[src/rtl/hazard_pipe_ctrl.sv]
// Hazard/forwarding controller for a 5-stage MIPS32 pipeline, built on a shadow scoreboard of post-ID stages.
// Stall/forward decisions are same-cycle combinational; ext_stall freezes everything. `HAZ_PERF_EN adds saturating perf counters.
module hazard_pipe_ctrl #(
  parameter int REG_AW = 5,
  parameter int DEPTH  = 3,
  parameter int CNT_W  = 16
) (
  input  logic              Clk,
  input  logic              Reset,
  input  logic              id_valid,
  input  logic [REG_AW-1:0] id_rs,
  input  logic [REG_AW-1:0] id_rt,
  input  logic              id_uses_rs,
  input  logic              id_uses_rt,
  input  logic [REG_AW-1:0] id_rd,
  input  logic              id_regwrite,
  input  logic              id_memread,
  input  logic              id_branch,
  input  logic              id_pcsrc,
  input  logic              ext_stall,
  output logic              pc_en,
  output logic              if_id_en,
  output logic              if_id_flush,
  output logic              id_ex_bubble,
  output logic [1:0]        ex_fwd_rs,
  output logic [1:0]        ex_fwd_rt,
  output logic              id_fwd_rs,
  output logic              id_fwd_rt,
`ifdef HAZ_PERF_EN
  output logic [CNT_W-1:0]  stall_cnt,
  output logic [CNT_W-1:0]  flush_cnt,
  output logic [CNT_W-1:0]  fwd_cnt,
`endif
  output logic              hazard_stall
);

  typedef struct packed {
    logic              valid;
    logic [REG_AW-1:0] rd;
    logic              regwrite;
    logic              memread;
    logic [REG_AW-1:0] rs;
    logic [REG_AW-1:0] rt;
    logic              uses_rs;
    logic              uses_rt;
  } sb_t;

  sb_t [DEPTH-1:0] r_sb;
  sb_t             w_id_entry;
  sb_t             w_e0, w_e1, w_e2;
  logic            w_m0_rs, w_m0_rt, w_m1_rs, w_m1_rt;
  logic            w_stall;
  logic [1:0]      w_ex_rs, w_ex_rt;
  logic            w_unused;

  function automatic logic f_match(input sb_t e, input logic [REG_AW-1:0] src, input logic uses);
    return e.valid && e.regwrite && (e.rd != '0) && (e.rd == src) && uses;
  endfunction

  // Youngest producer wins; stages past WB have already written the regfile.
  function automatic logic [1:0] f_ex_sel(input sb_t c, input sb_t p1, input sb_t p2,
                                          input logic [REG_AW-1:0] src, input logic uses);
    if (!c.valid)                     return 2'd0;
    else if (f_match(p1, src, uses))  return 2'd1;
    else if (f_match(p2, src, uses))  return 2'd2;
    else                              return 2'd0;
  endfunction

  assign w_id_entry = '{valid: 1'b1, rd: id_rd, regwrite: id_regwrite, memread: id_memread,
                        rs: id_rs, rt: id_rt, uses_rs: id_uses_rs, uses_rt: id_uses_rt};

  assign w_e0 = r_sb[0];
  assign w_e1 = r_sb[1];
  assign w_e2 = r_sb[2];
  assign w_unused = ^r_sb;

  assign w_m0_rs = f_match(w_e0, id_rs, id_uses_rs);
  assign w_m0_rt = f_match(w_e0, id_rt, id_uses_rt);
  assign w_m1_rs = f_match(w_e1, id_rs, id_uses_rs);
  assign w_m1_rt = f_match(w_e1, id_rt, id_uses_rt);

  assign w_stall = id_valid & (
                     (w_e0.memread & (w_m0_rs | w_m0_rt)) |
                     (id_branch & (w_m0_rs | w_m0_rt)) |
                     (id_branch & w_e1.memread & (w_m1_rs | w_m1_rt)));

  assign w_ex_rs = f_ex_sel(w_e0, w_e1, w_e2, w_e0.rs, w_e0.uses_rs);
  assign w_ex_rt = f_ex_sel(w_e0, w_e1, w_e2, w_e0.rt, w_e0.uses_rt);

  always_ff @(posedge Clk or negedge Reset) begin
    if (!Reset) begin
      r_sb <= '0;
    end else if (!ext_stall) begin
      r_sb[0] <= (id_valid && !w_stall) ? w_id_entry : sb_t'('0);
      for (int k = 1; k < DEPTH; k++) begin
        r_sb[k] <= r_sb[k-1];
      end
    end
  end

  always_comb begin
    pc_en        = 1'b0;
    if_id_en     = 1'b0;
    if_id_flush  = 1'b0;
    id_ex_bubble = 1'b1;
    ex_fwd_rs    = 2'd0;
    ex_fwd_rt    = 2'd0;
    id_fwd_rs    = 1'b0;
    id_fwd_rt    = 1'b0;
    hazard_stall = 1'b0;
    if (Reset) begin
      pc_en        = !(w_stall | ext_stall);
      if_id_en     = !(w_stall | ext_stall);
      // A stalled redirect is dropped here and re-resolved once the hazard clears.
      if_id_flush  = id_pcsrc & id_valid & !w_stall & !ext_stall;
      id_ex_bubble = w_stall & !ext_stall;
      ex_fwd_rs    = w_ex_rs;
      ex_fwd_rt    = w_ex_rt;
      id_fwd_rs    = w_m1_rs & !w_e1.memread;
      id_fwd_rt    = w_m1_rt & !w_e1.memread;
      hazard_stall = w_stall;
    end
  end

`ifdef HAZ_PERF_EN
  logic [CNT_W-1:0] r_stall_cnt, r_flush_cnt, r_fwd_cnt;

  always_ff @(posedge Clk or negedge Reset) begin
    if (!Reset) begin
      r_stall_cnt <= '0;
      r_flush_cnt <= '0;
      r_fwd_cnt   <= '0;
    end else begin
      if (id_ex_bubble && (r_stall_cnt != '1)) r_stall_cnt <= r_stall_cnt + CNT_W'(1);
      if (if_id_flush && (r_flush_cnt != '1))  r_flush_cnt <= r_flush_cnt + CNT_W'(1);
      if (((ex_fwd_rs != 2'd0) || (ex_fwd_rt != 2'd0)) && !ext_stall && (r_fwd_cnt != '1))
        r_fwd_cnt <= r_fwd_cnt + CNT_W'(1);
    end
  end

  assign stall_cnt = r_stall_cnt;
  assign flush_cnt = r_flush_cnt;
  assign fwd_cnt   = r_fwd_cnt;
`endif

endmodule

[config.mk]
export PLATFORM = ihp-sg13g2
export DESIGN_NAME = hazard_pipe_ctrl
export DESIGN_NICKNAME = d
export VERILOG_FILES = /design/src/rtl/hazard_pipe_ctrl.sv
export SDC_FILE = /design/constraint.sdc
export NUM_CORES = 1
export LEC_CHECK = 0
export ABC_AREA = 1
export BUFFER_PORTS_ARGS = -buffer_cell sg13g2_buf_2
export CAP_MARGIN = 20
export CELL_PAD_IN_SITES_DETAIL_PLACEMENT = 0
export CELL_PAD_IN_SITES_GLOBAL_PLACEMENT = 2
export CORE_MARGIN = 17
export CORE_UTILIZATION = 37
export DETAILED_ROUTE_END_ITERATION = 10
export HOLD_SLACK_MARGIN = 0.08
export PLACE_DENSITY_LB_ADDON = 0.1
export SLEW_MARGIN = 20
export SYNTH_ARGS = -nofsm -noshare
export SYNTH_HDL_FRONTEND = slang
export SYNTH_SLANG_ARGS = --single-unit
[constraint.sdc]
create_clock -name Clk -period 1.4 [get_ports Clk]
set_clock_uncertainty 0.1 [all_clocks]
set_input_delay 0.14 -clock Clk [delete_from_list [all_inputs] [get_ports Clk]]
set_output_delay 0.14 -clock Clk [all_outputs]
set_load 0.05 [all_outputs]
======== Yosys cells after proc, flatten, opt, wreduce, memory -nomap -nowiden ========
Index checks and enable logic that the tools add are counted.
storage, ports and cells
  register bits after elaboration ......... 35
  bits of input ports ..................... 25
  output and inout bits ................... 11
  logic and storage cells ................. 84
operators by class
  eq/ne operators ......................... 8
  mux-type cells .......................... 15
  bitwise operators ....................... 16
  reductions and logical operators ........ 30
operator list
  cell               count
  $eq 5x5->1         8
  $logic_and 1x1->1  23
  $mux 20            1
  $mux 2             8
  $reduce_bool 5->1  3
  $and 1x1->1        11
  $mux 1             6
  $or 1x1->1         5
  $logic_not 1->1    4

======== Logic depth before layout (Yosys ltp) ========
  word-level depth ........................ 13
  depth in mapped cells ................... 11
  gate-level depth less buffers ........... 10

======== Least setup slack after synthesis ========
Ideal clock, no wire load.
  kind .................................... reg2out
  start point ............................. register r_sb[34] (netlist bit)
  end point ............................... output port pc_en
  data arrival time ....................... 1.417 ns
  data required time ...................... 1.160 ns
  slack ................................... -0.257 ns
  cell stages (with the launch flop) ...... 12
  path buffers ............................ 2
  cell sequence ........................... dfrbpq_1 -> buf_16 -> nor2_2 -> nand2_1 -> nor2_2 -> nor2_2 -> nand3_1 -> nand2_2 -> a21oi_2 -> nor2b_1 -> nor2_1 -> buf_1
between the ends
  longest elaborated chain between the ends .. 11
  elaborated cells on any way between the ends .. 15
  those cells by class .................... eq/ne: 2; mux: 1; bitwise: 5; reduce/logical: 7
ends and longest elaborated chain
  what                               line  RTL
  from (decl)                        48    sb_t [DEPTH-1:0] r_sb;
  from (signal, indexed assignment)  96    r_sb[k] <= r_sb[k-1];
  $reduce_bool 5->1                  57    return e.valid && e.regwrite && (e.rd != '0) && (e.rd == src) && uses;
  $logic_and 1x1->1 (3 in series)    57
  $or 1x1->1 *                       85    (id_branch & w_e1.memread & (w_m1_rs | w_m1_rt)));
  $and 1x1->1 *                      85
  $or 1x1->1 *                       84    (id_branch & (w_m0_rs | w_m0_rt)) |
  $and 1x1->1 *                      82    assign w_stall = id_valid & (
  $or 1x1->1 *                       -
  $logic_not 1->1 *                  -
  $mux 1 *                           -
  to (decl)                          21    output logic pc_en,
Mark *: on every way between the ends. The rest lies on a longest branch, timed or not.

======== Worst setup path in the final report ========
  start point ............................. register r_sb[38] (netlist bit)
  end point ............................... output port pc_en
between the ends
  longest elaborated chain between the ends .. 11
  elaborated cells on any way between the ends .. 15
  those cells by class .................... eq/ne: 2; mux: 1; bitwise: 5; reduce/logical: 7
ends and longest elaborated chain
  what                             line  RTL
  $reduce_bool 5->1                57
  $logic_and 1x1->1 (3 in series)  57
  $or 1x1->1 *                     85
  $and 1x1->1 *                    85
  $or 1x1->1 *                     84
  $and 1x1->1 *                    82
  $or 1x1->1 *                     112   pc_en = !(w_stall | ext_stall);
  $logic_not 1->1 *                112
  $mux 1 *                         111   if (Reset) begin
Marks and branches as above.

==> impl_metrics.json <==
{
  "status": "finished, violations left",
  "violations": "setup timing",
  "initial_utilization_pct": 37.9,
  "finalHoldViolCount": 0,
  "fill_cells": 637,
  "track_usage_pct": 6.65,
  "grt_pass1_vias": 2184,
  "drtIter0Drc": 132,
  "finalPower_uw": 2420,
  "fin_crit_ns": 1.61,
  "p_per_area_nw_per_um2": 448,
  "rsz0062_at_grt": "yes",
  "largest-register": "r_sb",
  "cts_buffer_depth": 2,
  "crit_fanout": 5,
  "routabilityCongestion": 0.513,
  "clockRootBuffer": "buf_4",
  "vias": 2037,
  "design_area_um2": 5390,
  "dpl_cell_area_um2": 4350,
  "yosysSeqAreaShare_pct": 42.8,
  "core_um2": 10600,
  "worst_slew_pin_slew_ns": 0.223,
  "power.share.clock_pct": 20.5,
  "critPathLaunch": "r_sb[38]$_DFFE_PN0N_",
  "p_leak_uw": 0.355,
  "final_cell_count_no_fill": 393,
  "cts.sinks": 35,
  "multi_input_area_um2": 2000,
  "p_int_uw": 1920,
  "die_h_um": 138,
  "crit_arrival_ns": 1.37,
  "largest_register_ffs": 35,
  "cts_max_level": 3,
  "slew_headroom_pct": 91.1,
  "yosys_register_bits": 35,
  "syn2layout_area_growth_pct": 34.4,
  "yosysUniqueCellTypes": 25,
  "ant_nets": 0,
  "drv_slew": 0,
  "syn_avg_cell_area_um2": 14.6,
  "die_area_um2": 19100,
  "reg2reg_from": "r_sb[37]$_DFFE_PN0N_",
  "grt_pass1_wl_um": 14000,
  "layout_common_cells": "77 x nand2_1, 53 x buf_1, 30 x dfrbpq_1",
  "syn_nets": 299,
  "numCtsBuffers": 9,
  "pin_count": 36,
  "port_buffers": 35,
  "combPwrFrac_pct": 16.7,
  "drcViolationCount": 0,
  "viasPerCell": 5.18,
  "cp-end-kind": "output pin",
  "insertion_delay_ns": 0.23,
  "fmax_mhz": 619,
  "diodes": 0,
  "setup_slack_ns": -0.215,
  "placed_cells": 330,
  "layout_commonest_cell": "nand2_1",
  "p_sw_uw": 500,
  "fp-row-count": 27,
  "grt_max_degree": 9,
  "die_w_um": 138,
  "required_ns": 1.16,
  "gr-total-overflow": 0,
  "tritoncts": "built",
  "drt_wl_total_um": 8820,
  "netlist_instances": 274,
  "max_cap_violations": 0,
  "drive_above_1_share_pct": 21.1,
  "hp-start": "id_valid",
  "dpl.hpwl_um": 6640,
  "drv_fanout": 0,
  "post-route-util_pct": 50.9,
  "n_tap_cell": 0,
  "top_regs": "r_sb (35)",
  "yosys_warnings": 1,
  "sequentialPowerShare_pct": 62.9,
  "setup_tns_ns": -2.33,
  "swShare_pct": 20.7,
  "startpoint_type": "register",
  "firstDrtPassIters": 4,
  "setup_viol": 32,
  "hold_path.class": "in -> reg",
  "vdd_drop_max_mv": 14.2,
  "regArea_um2": 1720,
  "final_nets": 415,
  "clk_pin_slew_ns": 0.04,
  "finalCritPeriodShare_pct": 115,
  "wire_per_inst_um": 22.5,
  "antenna_found_initial": 0,
  "synth_area_um2": 4010,
  "crit_type": "reg -> out"
}
## per-stage QoR
stage	hold slack, ns	setup slack, ns
after floorplan	0.137	-0.0367
after detailed placement	0.180	-0.0759
final	0.147	-0.215
after CTS	0.135	-0.146
after global routing	0.139	-0.329
after global placement	0.182	-0.0810
## logic make-up after synthesis
| kind of cell | Yosys count | share of synthesized area, % |
|---|---|---|
| xor+xnor | 30 | 10.9 |
| simple gates | 153 | 31.6 |
| compound gates | 17 | 3.98 |
| flops | 35 | 42.8 |
| buf+inv | 35 | 8.96 |
| mux | 4 | 1.86 |
## per-layer routing
| metal | global-route usage [%] | wire [um] |
|---|---|---|
| Metal5 | 0 | 0 |
| Metal3 | 9.71 | 3590 |
| Metal2 | 18.0 | 5150 |
| Metal4 | 0 | 80 |
## power by group through the flow
stage               Combinational [uW]  Clock (uW)  Sequential, uW
global route                       451         558            1530
global placement                   314           0            1530
CTS                                384         516            1520
finish                             403         495            1520
floorplan                          235           0            1510
detailed placement                 316           0            1530
## what timing repair did
item,CTS,global route
pin swaps,12,13
setup endpoints to repair,26,32
setup buffers,24,10
hold endpoints to repair,20,0
hold buffers,21,0
gates resized for setup,43,16
## synth_stat cells
| cell | n | area [um2] |
|---|---|---|
| nand2_1 | 80 | 581 |
| dfrbpq_1 | 35 | 1710 |
| nand4_1 | 22 | 240 |
| inv_1 | 18 | 98.0 |
| nor2_1 | 16 | 116 |
| xor2_1 | 16 | 232 |
| xnor2_1 | 14 | 203 |
| o21ai_1 | 13 | 118 |
| nand3_1 | 10 | 90.7 |
| buf_1 | 8 | 58.1 |
| nor3_1 | 7 | 63.5 |
| buf_8 | 6 | 142 |
| nor2b_1 | 6 | 54.4 |
| a21oi_1 | 3 | 27.2 |
| and2_1 | 3 | 27.2 |
| mux2_1 | 3 | 54.4 |
| nor2_2 | 3 | 32.7 |
| nor4_1 | 3 | 32.7 |
| nand2b_1 | 2 | 18.1 |
| a21oi_2 | 1 | 14.5 |
| buf_16 | 1 | 45.4 |
| buf_2 | 1 | 9.07 |
| inv_2 | 1 | 7.26 |
| mux2_2 | 1 | 20.0 |
| nand2_2 | 1 | 10.9 |
## path summary, 6_finish.rpt
check                                        to  slack (ns)  cells past startpoint
setup / recovery                          pc_en       -0.21                     11
hold / removal             r_sb[17]$_DFFE_PN0N_        0.15                      4
setup reg to reg           r_sb[57]$_DFFE_PN0N_       -0.13                     17
hold reg to reg            r_sb[13]$_DFFE_PN0N_        0.19                      2
max in group asynchronous  r_sb[11]$_DFFE_PN0N_        0.57                      4
min in group asynchronous   r_sb[4]$_DFFE_PN0N_        0.16                      2
## worst max-delay path, cell delays in order (launching register included)
cell,delay [ns]
dfrbpq_2,0.22
buf_1,0.09
xnor2_1,0.10
nand2_1,0.08
nor2_2,0.06
nand3_1,0.12
nand2_2,0.06
a21oi_2,0.09
nor2b_2,0.09
buf_2,0.10
nor2_2,0.05
buf_8,0.10
## layout make-up
class	count	share of cell area, %
Timing Repair Buffer	121	25.9
Clock buffer	9	2.42
Sequential cell	35	32.0
Inverter	19	2.12
Multi-Input combinational cell	204	37.1
Clock inverter	5	0.505
Note: power is estimated with default switching activity, not from simulation.
